[src/rtl/clock_time_counter_pkg.sv]
// ============================================================================
// Module      : clock_time_counter_pkg
// Description : Field widths, moduli and default initial time for the clock.
// Revision    : 1.0 - initial release
// ============================================================================
`default_nettype none

package clock_time_counter_pkg;

    localparam int c_HOUR_W = 5;
    localparam int c_MIN_W  = 6;
    localparam int c_SEC_W  = 6;
    localparam int c_CSEC_W = 7;

    localparam int c_HOUR_MOD = 24;
    localparam int c_MIN_MOD  = 60;
    localparam int c_SEC_MOD  = 60;
    localparam int c_CSEC_MOD = 100;

    localparam int c_DEF_INIT_HOUR = 12;
    localparam int c_DEF_INIT_MIN  = 0;

endpackage

`default_nettype wire

[src/rtl/clock_time_counter_digit.sv]
// ============================================================================
// Module      : time_digit_cnt
// Description : Modulo-N up/down counter with clear, load and wrap carry-out.
// Revision    : 1.0 - initial release
// ============================================================================
`default_nettype none

module time_digit_cnt #(
    parameter int MODULUS = 60,
    parameter int WIDTH   = 6,
    parameter int INIT    = 0
) (
    input  logic             iClk,
    input  logic             iRst_n,
    input  logic             iClr,
    input  logic             iLoad,
    input  logic [WIDTH-1:0] iLoadVal,
    input  logic             iInc,
    input  logic             iDec,
    output logic [WIDTH-1:0] oVal,
    output logic             oCarry
);

    localparam logic [WIDTH-1:0] c_LAST = WIDTH'(MODULUS - 1);
    localparam logic [WIDTH-1:0] c_INIT = WIDTH'(INIT);

    logic [WIDTH-1:0] r_val;
    logic             w_up;
    logic             w_down;

    // Simultaneous up and down cancel; clear and load take priority.
    assign w_up   = iInc & ~iDec & ~iClr & ~iLoad;
    assign w_down = iDec & ~iInc & ~iClr & ~iLoad;
    assign oCarry = w_up & (r_val == c_LAST);
    assign oVal   = r_val;

    always_ff @(posedge iClk or negedge iRst_n) begin
        if (!iRst_n) begin
            r_val <= c_INIT;
        end else if (iClr) begin
            r_val <= '0;
        end else if (iLoad) begin
            if (iLoadVal <= c_LAST) begin
                r_val <= iLoadVal;
            end
        end else if (w_up) begin
            r_val <= (r_val == c_LAST) ? '0 : r_val + 1'b1;
        end else if (w_down) begin
            r_val <= (r_val == '0) ? c_LAST : r_val - 1'b1;
        end
    end

endmodule

`default_nettype wire

[src/rtl/clock_time_counter.sv]
// ============================================================================
// Module      : clock_time_counter
// Description : HH:MM:SS.cc time-of-day counter with set mode and edit blink.
// Revision    : 1.0 - initial release
// ============================================================================
`default_nettype none

module clock_time_counter
    import clock_time_counter_pkg::*;
#(
    parameter int P_INIT_HOUR   = c_DEF_INIT_HOUR,
    parameter int P_INIT_MIN    = c_DEF_INIT_MIN,
    parameter int P_BLINK_TICKS = 50
) (
    input  logic                iClk,
    input  logic                iRst_n,
    input  logic                iTick_100Hz,
    input  logic                iHour_Up,
    input  logic                iHour_Down,
    input  logic                iMin_Up,
    input  logic                iMin_Down,
    input  logic                iSet_Hour,
    input  logic                iSet_Min,
    output logic [c_HOUR_W-1:0] oHour,
    output logic [c_MIN_W-1:0]  oMin,
    output logic [c_SEC_W-1:0]  oSec,
    output logic [c_CSEC_W-1:0] oCsec,
    output logic                oBlink_Hour,
    output logic                oBlink_Min
);

    localparam int c_BLINK_W = (P_BLINK_TICKS > 1) ? $clog2(P_BLINK_TICKS) : 1;
    localparam logic [c_BLINK_W-1:0] c_BLINK_LAST = c_BLINK_W'(P_BLINK_TICKS - 1);

    logic                 w_setMode;
    logic                 w_csecCarry;
    logic                 w_secCarry;
    logic                 w_minCarry;
    logic                 w_unusedDayCarry;
    logic                 w_minInc;
    logic                 w_minDec;
    logic                 w_hourInc;
    logic                 w_hourDec;
    logic                 w_entry;
    logic [c_BLINK_W-1:0] w_cntNext;
    logic                 w_phaseNext;

    logic [c_BLINK_W-1:0] r_blinkCnt;
    logic                 r_phase;
    logic                 r_setHourD;
    logic                 r_setMinD;
    logic                 r_blinkHour;
    logic                 r_blinkMin;

    assign w_setMode = iSet_Hour | iSet_Min;

    // In set mode edit strobes replace the carry chain, so a minute wrap never reaches the hour.
    assign w_minInc  = w_setMode ? iMin_Up  : w_secCarry;
    assign w_minDec  = w_setMode & iMin_Down;
    assign w_hourInc = w_setMode ? iHour_Up : w_minCarry;
    assign w_hourDec = w_setMode & iHour_Down;

    time_digit_cnt #(.MODULUS(c_CSEC_MOD), .WIDTH(c_CSEC_W), .INIT(0)) u_csec (
        .iClk(iClk), .iRst_n(iRst_n), .iClr(w_setMode), .iLoad(1'b0), .iLoadVal('0),
        .iInc(iTick_100Hz & ~w_setMode), .iDec(1'b0), .oVal(oCsec), .oCarry(w_csecCarry)
    );

    time_digit_cnt #(.MODULUS(c_SEC_MOD), .WIDTH(c_SEC_W), .INIT(0)) u_sec (
        .iClk(iClk), .iRst_n(iRst_n), .iClr(w_setMode), .iLoad(1'b0), .iLoadVal('0),
        .iInc(w_csecCarry), .iDec(1'b0), .oVal(oSec), .oCarry(w_secCarry)
    );

    time_digit_cnt #(.MODULUS(c_MIN_MOD), .WIDTH(c_MIN_W), .INIT(P_INIT_MIN)) u_min (
        .iClk(iClk), .iRst_n(iRst_n), .iClr(1'b0), .iLoad(1'b0), .iLoadVal('0),
        .iInc(w_minInc), .iDec(w_minDec), .oVal(oMin), .oCarry(w_minCarry)
    );

    time_digit_cnt #(.MODULUS(c_HOUR_MOD), .WIDTH(c_HOUR_W), .INIT(P_INIT_HOUR)) u_hour (
        .iClk(iClk), .iRst_n(iRst_n), .iClr(1'b0), .iLoad(1'b0), .iLoadVal('0),
        .iInc(w_hourInc), .iDec(w_hourDec), .oVal(oHour), .oCarry(w_unusedDayCarry)
    );

    // Entering either edit field restarts the blink with the field visible.
    assign w_entry = (iSet_Hour & ~r_setHourD) | (iSet_Min & ~r_setMinD);

    always_comb begin
        w_cntNext   = r_blinkCnt;
        w_phaseNext = r_phase;
        if (w_entry) begin
            w_cntNext   = '0;
            w_phaseNext = 1'b0;
        end else if (iTick_100Hz) begin
            if (r_blinkCnt == c_BLINK_LAST) begin
                w_cntNext   = '0;
                w_phaseNext = ~r_phase;
            end else begin
                w_cntNext = r_blinkCnt + 1'b1;
            end
        end
    end

    always_ff @(posedge iClk or negedge iRst_n) begin
        if (!iRst_n) begin
            r_blinkCnt  <= '0;
            r_phase     <= 1'b0;
            r_setHourD  <= 1'b0;
            r_setMinD   <= 1'b0;
            r_blinkHour <= 1'b0;
            r_blinkMin  <= 1'b0;
        end else begin
            r_blinkCnt  <= w_cntNext;
            r_phase     <= w_phaseNext;
            r_setHourD  <= iSet_Hour;
            r_setMinD   <= iSet_Min;
            r_blinkHour <= iSet_Hour & w_phaseNext;
            r_blinkMin  <= iSet_Min & w_phaseNext;
        end
    end

    assign oBlink_Hour = r_blinkHour;
    assign oBlink_Min  = r_blinkMin;

endmodule

`default_nettype wire

[config.mk]
export PLATFORM = asap7
export DESIGN_NAME = clock_time_counter
export DESIGN_NICKNAME = d
export VERILOG_FILES = /design/src/rtl/clock_time_counter_pkg.sv /design/src/rtl/clock_time_counter_digit.sv /design/src/rtl/clock_time_counter.sv
export SDC_FILE = /design/constraint.sdc
export NUM_CORES = 1
export LEC_CHECK = 0
export BUFFER_PORTS_ARGS = -buffer_cell BUFx4_ASAP7_75t_R
export CAP_MARGIN = 10
export CORE_MARGIN = 1.2
export CORE_UTILIZATION = 36
export CORNER = BC
export DETAILED_ROUTE_END_ITERATION = 12
export PLACE_DENSITY = 0.65
export SYNTH_ARGS = -nofsm -noshare
export SYNTH_HDL_FRONTEND = slang
export SYNTH_SLANG_ARGS = --single-unit
[constraint.sdc]
# times in ps, capacitances in fF
create_clock -name iClk -period 220 [get_ports iClk]
set_input_delay 11 -clock iClk [delete_from_list [all_inputs] [get_ports iClk]]
set_output_delay 11 -clock iClk [all_outputs]
set_load 5 [all_outputs]
-- Word-level counts from Yosys, hierarchy flattened
Index checks and enable logic that the tools add are counted.
- register bits after elaboration: 35
- bits in latches: 0
- bits in writable memories: 0
- memory bits (read-only): 0
- bits of input ports: 9
- output and inout bits: 26
- word-level logic and storage cells: 77
- memories: 0
- $add $sub $neg: 7
- multiply operators: 0
- divide/modulo/power cells: 0
- $lt $le $gt $ge: 0
- eq/ne operators: 5
- shifts and indexed selects: 0
- multiplexer cells: 22
- bitwise gates (word level): 26
- reduce and logical (&&, ||, !) cells: 7
- operators with widths (operator ; count):
    $mux 6 ; 10
    $mux 7 ; 3
    $mux 5 ; 4
    $add 6x1->6 const B ; 3
    $eq 6x6->1 const B ; 3
    $and 1x1->1 ; 16
    $reduce_bool 2->1 ; 5
    $not 1->1 ; 8
    $add 7x1->7 const B ; 1
    $eq 7x7->1 const B ; 1
    $logic_not 6->1 ; 1
    $sub 6x1->6 const B ; 1
    $add 5x1->5 const B ; 1
    $eq 5x5->1 const B ; 1
    $logic_not 5->1 ; 1
    $mux 1 ; 5
    $sub 5x1->5 const B ; 1
    $or 1x1->1 ; 2

-- Logic depth before layout (Yosys ltp)
Gate-level depths: netlist of the first run.
- word-level depth: 15
- depth in mapped cells: 8
- depth with buffers taken out: 6

-- Hierarchy
A second synthesis of the first run with hierarchy kept.
- cells, all modules: 382
- area total of the unflattened synthesis: 47.356 µm²
- modules (own cells, without submodules) (module ; instances ; cells each ; area an instance (µm²) ; seq. area each (µm²)):
    time_digit_cnt (u_min ...) ; 2 ; 81 ; 9.667 ; 2.274
    time_digit_cnt (u_csec) ; 1 ; 88 ; 10.935 ; 2.654
    clock_time_counter ; 1 ; 63 ; 8.967 ; 4.170
    time_digit_cnt (u_hour) ; 1 ; 69 ; 8.121 ; 1.895

-- Worst setup path before layout of the first run
No wires, ideal clock.
- path type: register to register
- from: reg u_csec.r_val[1], in the netlist u_csec.oVal[1]
- to: reg u_min.r_val[2], in the netlist u_min.oVal[2]
- library setup time: 14.7 ps
- arrival time: 200.4 ps
- data required time: 205.3 ps
- slack: 4.9 ps
- stages on the path, launching flop included: 8
- buffers on the path: 1
- period minus slack after synthesis: 215.1 ps
- cell sequence: DFFASRHQNx1 > INVx1 > AND5x2 > AO32x1 > BUFx6f > OA21x2 > AO32x1 > AO21x2
- word-level cells in the longest chain between the ends: 8
- elaborated cells on any way between the ends: 10
- classes of those cells: eq/ne: 1; mux: 2; bitwise: 6; reduce/logical: 1
- ends and longest elaborated chain (what ; RTL line ; source):
    from (decl) ; clock_time_counter_digit.sv:27 ; logic [WIDTH-1:0] r_val;
    from (signal assigned) ; clock_time_counter_digit.sv:39 ; r_val <= c_INIT;
    from (signal assigned) ; clock_time_counter_digit.sv:44 ; r_val <= iLoadVal;
    from (signal assigned) ; clock_time_counter_digit.sv:47 ; r_val <= (r_val == c_LAST) ? '0 : r_val + 1'b1;
    $eq 7x7->1 * ; clock_time_counter_digit.sv:34 ; assign oCarry = w_up & (r_val == c_LAST);
    $and 1x1->1 * ; clock_time_counter_digit.sv:34 ;
    $and 1x1->1 * ; clock_time_counter_digit.sv:32 ; assign w_up = iInc & ~iDec & ~iClr & ~iLoad;
    $and 1x1->1 * ; clock_time_counter_digit.sv:34 ;
    $mux 1 * ; clock_time_counter.sv:58 ; assign w_minInc = w_setMode ? iMin_Up : w_secCarry;
    $not 1->1 ; clock_time_counter_digit.sv:33 ; assign w_down = iDec & ~iInc & ~iClr & ~iLoad;
    $and 1x1->1 ; clock_time_counter_digit.sv:33 ;
    $reduce_bool 2->1 (no line) ; -- ;
    to (signal assigned) ; clock_time_counter_digit.sv:39 ;
    to (signal assigned) ; clock_time_counter_digit.sv:44 ;
    to (signal assigned) ; clock_time_counter_digit.sv:47 ;
    to (decl) ; clock_time_counter_digit.sv:27 ;
Mark *: on every way between the ends. The rest lies on a longest branch, timed or not.
A chain may end at the register's enable or synchronous reset.

-- Worst setup path after layout of the first run
- from: reg u_csec.r_val[4], in the netlist u_csec.oVal[4]
- to: reg u_min.r_val[1], in the netlist u_min.oVal[1]
Same word-level chain as after synthesis.

==> results of run 1 <==
-- sequential cells by signal (all words and copies together), names as in the netlist --
name and cells:
r_phase 1, r_setMinD 1, r_blinkCnt 6, oBlink_Min 1, u_sec.oVal 6, u_hour.oVal 5, u_csec.oVal 7, oBlink_Hour 1
u_min.oVal 6, r_setHourD 1
-- through the flow --
| stage | area, sq um | cells | hold WS (ps) | total power [mW] | setup slack [ps] |
|---|---|---|---|---|---|
| finish | 39.7 | 387 | 9.85 | 0.829 | 8.52 |
| global route | 39.7 | 387 | 7.19 | 0.862 | 3.66 |
| CTS | 39.7 | 387 | 8.11 | 0.834 | 10.3 |
| detailed placement | 38.0 | 367 | 20.2 | 0.675 | 15.2 |
| global placement | 38.0 | 367 | 20.4 | 0.674 | 16.8 |
| floorplan | 32.4 | 264 | -14.8 | 0.565 | 4.95 |
-- kinds of logic (layout without fill, tap and decap cells) --
logic type / Yosys count / after routing / synth area share [%]
XOR/XNOR: 12 / 12 / 6.31
flip-flops: 35 / 35 / 42.9
other: 1 / 35 / 0.141
AO/OA/AOI/OAI: 45 / 45 / 15.6
buffers and inverters: 47 / 104 / 7.58
AND/OR/NAND/NOR: 90 / 90 / 27.5
-- worst max-delay path, cell delays in order, from the launching register on --
cell and delay [ps]:
DFFASRHQNx1 49, AND4x1 25, AND5x2 37, AO32x1 27, BUFx3 21, AO21x1 17, XNOR2x2 21
-- path summary, 6_finish.rpt --
| path | to | slack (ps) | cells past startpoint |
|---|---|---|---|
| setup / recovery | u_min.oVal[1] | 9 | 6 |
| hold / removal | u_hour.oVal[2] | 10 | 4 |
| setup reg to reg | u_min.oVal[1] | 9 | 6 |
| hold reg to reg | u_csec.oVal[6] | 49 | 2 |
| max in group asynchronous | oBlink_Min | 157 | 5 |
| min in group asynchronous | u_hour.oVal[3] | 14 | 5 |
-- power groups by stage --
stage	Sequential, mW	Combinational [mW]	Clock (mW)
3_3_place_gp	0.283	0.391	0
5_1_grt	0.282	0.413	0.167
4_1_cts	0.277	0.397	0.160
2_1_floorplan	0.284	0.280	0
3_5_place_dp	0.282	0.392	0
6_report	0.277	0.396	0.157
-- cell type report --
class	count	area [sq um]	share of cell area, %
timing repair buffer	53	4.96	12.5
sequential	35	13.3	33.5
clock inverter	2	0.175	0.441
multi-input combinational	147	15.3	38.6
tie	35	1.53	3.86
inverter	43	1.91	4.82
clock buffer	6	0.598	1.51
tap	66	1.92	4.85
-- metal layers --
layer / global-route usage (%) / wire (um)
M3: 9.74 / 273
M4: 1.62 / 57
M2: 13.3 / 236
M5: 2.12 / 23
M7: 0 / 0
M6: 0 / 0
-- timing repair --
item,in CTS,in global routing
hold buffers,12,0
setup endpoints to repair,0,0
hold endpoints to repair,41,0
-- cell usage after synthesis --
master | count | area [sq um]
XNOR2x2 | 10 | 1.60
AND3x2 | 2 | 0.204
OR2x2 | 11 | 0.962
NAND2x1 | 8 | 0.700
DFFASRHQNx1 | 35 | 13.3
INVx1 | 41 | 1.79
AND2x2 | 12 | 1.05
BUFx6f | 2 | 0.292
AOI22x1 | 1 | 0.146
AO21x2 | 1 | 0.102
AO32x1 | 5 | 0.583
AND4x2 | 1 | 0.117
OA21x2 | 8 | 0.816
NOR2x2 | 1 | 0.146
OR5x1 | 2 | 0.233
AOI21x1 | 2 | 0.233
AO221x1 | 1 | 0.146
AND3x1 | 15 | 1.31
NOR2x1 | 12 | 1.05
AND5x1 | 3 | 0.350
OA31x2 | 2 | 0.437
OAI21x1 | 3 | 0.350
TIEHIx1 | 1 | 0.0437
INVx2 | 2 | 0.117
AND5x2 | 1 | 0.292
OR4x1 | 6 | 0.612
AND4x1 | 6 | 0.612
OA211x2 | 3 | 0.350
OR3x1 | 10 | 0.875
XNOR2x1 | 2 | 0.350
BUFx2 | 2 | 0.146
AO21x1 | 19 | 1.66
==> run_results.csv, run 1 <==
group,metric,value,unit
pwr,seqPwrFrac,33.4,%
clock_tree,postCtsSetupRepairBufs,0,
worst_setup_path,crit_required,246,ps
synth,ys_types,32,
pwr,worst_ir_drop_vdd,7280,uV
die,die_x,11.7,um
route,vias,2347,
placed_design,dp_hpwl,438,um
layout,final_util,48.5,%
sta,fin_crit_sh,96.1,%
layout,fillers,457,
pwr,switchingPower,0.337,mW
die,num_io_pins,35,
sta,clock_skew,3.77,ps
die,placeableCoreArea,81.8,sq um
sta,rsz0062_at_grt,"false",
synth,synth_area,31.0,sq um
sta,hold_viol,0,
worst_setup_path,arrival,238,ps
layout,n_antenna_cell,0,
die,die_h,11.7,um
clock_tree,htree_levels,2,
synth,synth_warnings,1,
pwr,p_comb_share,47.7,%
worst_setup_path,path_max_fanout,7,
die,rows,33,
worst_setup_path,crit_start,"u_csec.oVal[4]",
worst_setup_path,r2r_start,"u_csec.oVal[4]",
run_status,status,"complete, no violations",
sta,fmax,4.73,GHz
clock_tree,clockBufferDepth,2,
pwr,leakage,20.7,nW
layout,layout-drive-gt1-share,35.8,%
synth,ys_ff_latch,35,
global_route,overflow,0,
global_route,grt_max_degree,34,
pwr,clockPowerShare,18.9,%
pwr,internal_power,0.492,mW
layout,area_delta_synth_final,28.1,%
clock_tree,clk_latency,39,ps
global_route,grtUsageTotal,5.45,%
synth,ys_seq_area_share,42.9,%
route,drt_iter0_markers,59,
route,via_per_inst,6.06,
worst_setup_path,path_class,"register to register",
die,initial_core_util,37.8,%
global_route,first_global_vias,2085,
clock_tree,cts.sinks,35,
die,die_area,136,sq um
hold_path,hp-class,"input pin to register",
synth,avgSynthCellArea,0.135,sq um
clock_tree,post_cts_resized,0,
layout,layout_common_cells,"INVx1, DFFASRHQNx1, TIEHIx1",
route,drt_drc_violations_left,0,
route,antenna_left,0,
pwr,switching_share,40.7,%
sta,worst_pin_slew,109,ps
clock_tree,cts_tree,"done",
global_route,grt_pass1_wl,978,um
placed_design,port_buffers,34,
route,post_drt_wl_per_cell,1.53,um
sta,drv_slew,0,
worst_setup_path,start_kind,"register",
layout,num-nets-final,329,
sta,tns,0,ps
worst_setup_path,critPathCaptureType,"register",
flow_run,cap_violations,0,
placed_design,routabilityCongestion,0.527,
pwr,power.density,20900,nW/um^2
layout,final_common_cell,"INVx1",
sta,setup_viol,0,
clock_tree,path_clk_slew,27,ps
route,first_pass_iters,4,
route,wl,591,um
sta,timing.slew.headroom,65.8,%
sta,period_needed,211,ps
clock_tree,cts_root_buf,"BUFx2",
hold_path,hold_start,"iHour_Up",
clock_tree,cts_inserted_buffers,5,
synth,postSynthCellCount,230,
No activity file was read; power rests on OpenSTA's default activity.
==> inputs of run 2 (changes only) <==
--- a/config.mk
+++ b/config.mk
@@ -8,10 +8,11 @@
 export BUFFER_PORTS_ARGS = -buffer_cell BUFx4_ASAP7_75t_R
 export CAP_MARGIN = 10
 export CORE_MARGIN = 1.2
-export CORE_UTILIZATION = 36
+export CORE_UTILIZATION = 57
 export CORNER = BC
 export DETAILED_ROUTE_END_ITERATION = 12
-export PLACE_DENSITY = 0.65
+export PLACE_DENSITY = 0.9
+export SLEW_MARGIN = 20
 export SYNTH_ARGS = -nofsm -noshare
 export SYNTH_HDL_FRONTEND = slang
 export SYNTH_SLANG_ARGS = --single-unit
==> run 2 against run 1 <==
Sequential cell count did not move. Sequential power about the same. Critical endpoint is now u_min.oVal[5]. Global-route usage grew 2.6 points. Worst setup slack better by 0.64 ps. Cell area fell by 0.96%. Clock power decreased by 17%. Sequential share of layout area up 0.32 points. Clock skew fell by 0.12 ps. Non-clock buffer count grew 2. Combinational power is essentially flat.
==> run_results.csv, run 2 (synthesized netlist as in run 1, its figures left out) <==
group,metric,value,unit
pwr,internal_power,0.462,mW
pwr,switchingPower,0.344,mW
sta,hold_viol,0,
worst_setup_path,arrival,247,ps
pwr,clockPowerShare,16.2,%
global_route,use_m4,2.12,%
pwr,worst_ir_drop_vdd,5820,uV
layout,largest_reg_flops,7,
layout,area_delta_synth_final,26.9,%
worst_setup_path,crit_required,257,ps
global_route,first_global_vias,2324,
die,rows,26,
worst_setup_path,path_max_fanout,6,
die,initial_core_util,60.5,%
worst_setup_path,r2r_end,"u_min.oVal[5]",
die,die_area,95.4,sq um
sta,setup_viol,0,
worst_setup_path,r2r_cells,7,
route,m2Wirelength,202,um
route,via_per_inst,6.38,
clock_tree,cts.sinks,35,
route,drt_iter0_markers,77,
global_route,overflow,0,
sta,drv_slew,0,
clock_tree,post_cts_resized,0,
layout,finalNonFillerCells,375,
clock_tree,postCtsSetupRepairBufs,0,
hold_path,whs_path_depth,3,
global_route,grt_max_degree,34,
clock_tree,clk_latency,39,ps
global_route,use_m3,17.0,%
route,route.m3.wl,303,um
clock_tree,htree_levels,2,
sta,timing.slew.headroom,67.2,%
global_route,busiest_layer,"M2",
hold_path,hold_start,"iSet_Min",
worst_setup_path,start_kind,"register",
route,post_drt_wl_per_cell,1.61,um
sta,clock_skew,3.65,ps
pwr,p_comb_share,49.4,%
layout,layout_common_cells,"INVx1, DFFASRHQNx1, TIEHIx1",
global_route,m2_usage,17.1,%
worst_setup_path,regToRegSetupSlack,9,ps
die,die_x,9.77,um
pwr,switching_share,42.7,%
placed_design,place_inst,357,
pwr,seqPwrFrac,34.4,%
clock_tree,cts_tree,"done",
layout,fillers,273,
placed_design,port_buffers,34,
route,drt_drc_violations_left,0,
global_route,grtUsageTotal,8.05,%
route,wl_m4,69,um
pwr,leakage,21.0,nW
hold_path,hp-class,"input pin to register",
layout,layout-drive-gt1-share,36.2,%
route,wl,604,um
sta,fmax,4.74,GHz
placed_design,dp_hpwl,459,um
layout,final_util,76.8,%
worst_setup_path,r2r_start,"u_csec.oVal[4]",
worst_setup_path,critPathCaptureType,"register",
run_status,status,"complete, no violations",
layout,regArea,13.3,sq um
sta,rsz0062_at_grt,"false",
route,first_pass_iters,4,
layout,n_antenna_cell,0,
route,vias,2392,
sta,period_needed,211,ps
clock_tree,cts_root_buf,"BUFx2",
route,antenna_left,0,
pwr,power.density,20500,nW/um^2
layout,multi_input_comb_area,15.3,sq um
sta,fin_crit_sh,95.8,%
global_route,grt_pass1_wl,1030,um
pwr,finalPower,0.806,mW
layout,final_common_cell,"INVx1",
sta,tns,0,ps
clock_tree,path_clk_slew,29,ps
clock_tree,cts_inserted_buffers,5,
worst_setup_path,path_class,"register to register",
flow_run,cap_violations,0,
placed_design,routabilityCongestion,0.534,
die,num_io_pins,35,
clock_tree,clockBufferDepth,2,
die,die_h,9.77,um
layout,num-nets-final,331,
hold_path,min_to,"r_setMinD",
die,placeableCoreArea,51.2,sq um
sta,worst_pin_slew,105,ps
-- run 2: cell count changes in the layout (fill, tap and decap cells not counted), sizes merged --
cell  before  now
BUF       59   60
INV       45   46
-- run 2: cell type report --
class	count	area share, %
clock inverters	3	0.594
tie cells	35	3.90
well taps	52	3.86
inverters	43	4.86
repair buffers	55	13.1
clock buffers	5	0.928
flip-flops and latches	35	33.8
multi-input cells	147	38.9
-- run 2: power by group through the flow --
stage	sequential, mW	clock (mW)	combinational (mW)
global route	0.281	0.137	0.416
global placement	0.282	0	0.391
finish	0.278	0.130	0.398
floorplan	0.284	0	0.280
CTS	0.277	0.129	0.399
detailed placement	0.283	0	0.394
-- run 2: metal layers --
| layer | part of all wire (%) | up-vias |
|---|---|---|
| M7 | 0 | - |
| M6 | 0 | 0 |
| M5 | 4.8 | 2 |
| M4 | 11 | 30 |
| M3 | 50 | 177 |
| M2 | 33 | 1261 |
| M1 | - | 922 |
-- run 2: worst max-delay path, cell delays in order, from the launching register on --
cell	delay [ps]
DFFASRHQNx1	50
AND4x1	26
AND5x2	32
AO32x1	34
BUFx3	21
AO32x1	20
NOR2x1	8
AO21x1	17
-- run 2: stage by stage --
| stage | hold slack, ps | area [sq um] | worst slack, ps |
|---|---|---|---|
| 3_5_place_dp | 20.4 | 38.0 | 16.6 |
| 3_3_place_gp | 20.4 | 38.0 | 19.5 |
| 4_1_cts | 0.637 | 39.3 | 10.3 |
| 6_report | 1.22 | 39.3 | 9.16 |
| 2_1_floorplan | -14.8 | 32.4 | 4.95 |
| 5_1_grt | 0.119 | 39.3 | 3.85 |
-- run 2: worst max-delay path by stage --
stage,startpoint,to,slack [ps],depth (start not counted)
6_report,u_csec.oVal[4],u_min.oVal[5],9,7
5_1_grt,u_csec.oVal[4],u_min.oVal[5],4,7
4_1_cts,u_csec.oVal[4],u_min.oVal[5],10,7
3_5_place_dp,u_csec.oVal[4],u_min.oVal[5],17,7
3_3_place_gp,u_csec.oVal[4],u_min.oVal[5],20,7
2_1_floorplan,u_csec.oVal[1],u_min.oVal[2],5,7
-- run 2: what timing repair did --
| action | 4_1_cts | 5_1_grt |
|---|---|---|
| setup endpoints to repair | 0 | 0 |
| hold buffers | 10 | 0 |
| endpoints found under the hold margin | 40 | 0 |
==> inputs of run 3 (changes only) <==
--- a/config.mk
+++ b/config.mk
@@ -5,7 +5,7 @@
 export SDC_FILE = /design/constraint.sdc
 export NUM_CORES = 1
 export LEC_CHECK = 0
-export BUFFER_PORTS_ARGS = -buffer_cell BUFx4_ASAP7_75t_R
+export BUFFER_PORTS_ARGS = -buffer_cell BUFx3_ASAP7_75t_R
 export CAP_MARGIN = 10
 export CORE_MARGIN = 1.2
 export CORE_UTILIZATION = 57
==> run 3 against run 2 <==
Sequential cell count is the same. Sequential power is essentially flat. Global-route usage shrank 0.38 points. Combinational power shrank 2%. Register-to-register slack gained 2 ps. Worst setup slack gained 2.1 ps. Non-clock buffer count grew 2. Clock skew shrank 0.058 ps. Power grew 8.3%. Final cell count grew 0.53%. Critical endpoint unchanged. Largest cell class unchanged.
==> run_results.csv, run 3 (synthesized netlist as in run 1, its figures left out) <==
group,metric,value,unit
sta,drv_slew,0,
worst_setup_path,cp_top_family,"compound AO/OA/AOI/OAI gates",
route,wl,598,um
global_route,grt_max_degree,34,
clock_tree,path_clk_slew,25,ps
placed_design,port_buffers,34,
worst_setup_path,critPathCaptureType,"register",
clock_tree,postCtsSetupRepairBufs,0,
route,route.m3.wl,305,um
pwr,leakage,21.3,nW
worst_setup_path,path_class,"register to register",
sta,hold_ws,6.78,ps
die,die_x,9.77,um
route,post_drt_wl_per_cell,1.59,um
die,rows,26,
clock_tree,htree_levels,2,
layout,num-nets-final,333,
route,vias,2482,
worst_setup_path,arrival,234,ps
worst_setup_path,start_kind,"register",
clock_tree,cts_inserted_buffers,5,
worst_setup_path,critPathSlowestCell,"DFFASRHQNx1",
route,drt_iter0_markers,21,
sta,setup_viol,0,
sta,fmax,4.79,GHz
layout,layout_common_cells,"BUFx3, INVx1, DFFASRHQNx1, TIEHIx1, AO21x1",
clock_tree,cts.sinks,35,
clock_tree,cts_tree,"done",
route,m2Wirelength,197,um
die,initial_core_util,60.5,%
sta,rsz0062_at_grt,"false",
global_route,overflow,0,
route,drt_drc_violations_left,0,
flow_run,cap_violations,0,
layout,final_common_cell,"BUFx3",
worst_setup_path,crit_required,245,ps
worst_setup_path,crit_start,"u_csec.oVal[1]",
sta,period_needed,209,ps
layout,fillers,248,
layout,area_delta_synth_final,27.3,%
worst_setup_path,crit_cells,7,
layout,largest_reg_flops,7,
worst_setup_path,critPathMaxStageDelay,52,ps
route,wl_m4,72,um
sta,worst_pin_slew,110,ps
die,die_area,95.4,sq um
layout,final_util,77.0,%
die,placeableCoreArea,51.2,sq um
clock_tree,clk_latency,38,ps
worst_setup_path,path_max_fanout,6,
pwr,worst_ir_drop_vdd,5100,uV
route,antenna_left,0,
global_route,grtUsageTotal,7.68,%
placed_design,routabilityCongestion,0.533,
route,via_per_inst,6.58,
sta,timing.slew.headroom,65.7,%
layout,n_antenna_cell,0,
global_route,grt_pass1_wl,980,um
die,num_io_pins,35,
run_status,status,"complete, no violations",
sta,hold_viol,0,
sta,tns,0,ps
global_route,first_global_vias,2231,
hold_path,hold_start,"iHour_Up",
hold_path,hp-class,"input pin to register",
route,first_pass_iters,3,
pwr,power.density,22200,nW/um^2
sta,fin_crit_sh,94.9,%
worst_setup_path,path_cells,"INVx1, AND5x2, AO32x1, BUFx3, AO32x1, NOR2x1, AO21x1",
die,die_h,9.77,um
clock_tree,clockBufferDepth,2,
placed_design,dp_hpwl,441,um
worst_setup_path,worst-path-buf-inv,2,
sta,clock_skew,3.60,ps
hold_path,whs_path_depth,4,
worst_setup_path,timing.critical_path.mode_cell,"AO32x1",
clock_tree,cts_root_buf,"BUFx2",
worst_setup_path,r2r_cells,7,
layout,layout-drive-gt1-share,36.6,%
worst_setup_path,r2r_start,"u_csec.oVal[1]",
## run 3: cell types whose count changed in the layout (fill, tap and decap cells not counted), sizes merged
cell / change
BUF: +5
INV: -3
## run 3: final cells by class
type,count,area [sq um],share of cell area (%)
Sequential cell,35,13.3,33.7
Tie cell,35,1.53,3.89
Multi-Input combinational cell,147,15.3,38.8
Clock buffer,8,1.06,2.70
Inverter,43,1.91,4.85
Tap cell,52,1.52,3.85
Timing Repair Buffer,57,4.81,12.2
## run 3: final timing paths
path / end / slack (ps)
worst min-delay path: u_hour.oVal[2] / 7
worst max-delay path: u_min.oVal[5] / 11
max in group asynchronous: r_blinkCnt[4] / 160
worst min register to register: u_csec.oVal[6] / 50
min in group asynchronous: u_hour.oVal[2] / 9
worst max register to register: u_min.oVal[5] / 11
## run 3: report_power, final
part | leakage [nW] | internal, mW | total [mW] | switching (mW)
combinational | 16.7 | 0.186 | 0.392 | 0.206
sequential | 3.72 | 0.227 | 0.278 | 0.0502
clock | 0.902 | 0.123 | 0.204 | 0.0814
## run 3: per-stage QoR
step | setup WS (ps) | cells | power (mW) | cell area, sq um
detailed placement | 16.3 | 357 | 0.668 | 37.5
global placement | 19.7 | 357 | 0.664 | 37.5
global route | 7.47 | 377 | 0.901 | 39.4
finish | 11.2 | 377 | 0.874 | 39.4
floorplan | 4.95 | 264 | 0.565 | 32.4
CTS | 13.6 | 377 | 0.873 | 39.4
## run 3: tightest hold or removal path, delay by kind of cell
| family | cells | cell delay, ps |
|---|---|---|
| buffers and inverters | 1 | 10 |
| AO/OA/AOI/OAI | 1 | 16 |
| XOR/XNOR | 1 | 7 |
| AND/OR/NAND/NOR | 1 | 15 |
## run 3: layer usage
layer	part of all wire (%)	GRT usage, %
M7	0	0
M4	12	1.58
M3	51	15.9
M2	33	17.2
M6	0	0
M5	3.8	2.68
## run 3: timing repair
item	4_1_cts	5_1_grt
endpoints found under the setup margin	0	0
hold buffers	12	0
gates resized for setup	0	0
endpoints found under the hold margin	41	0
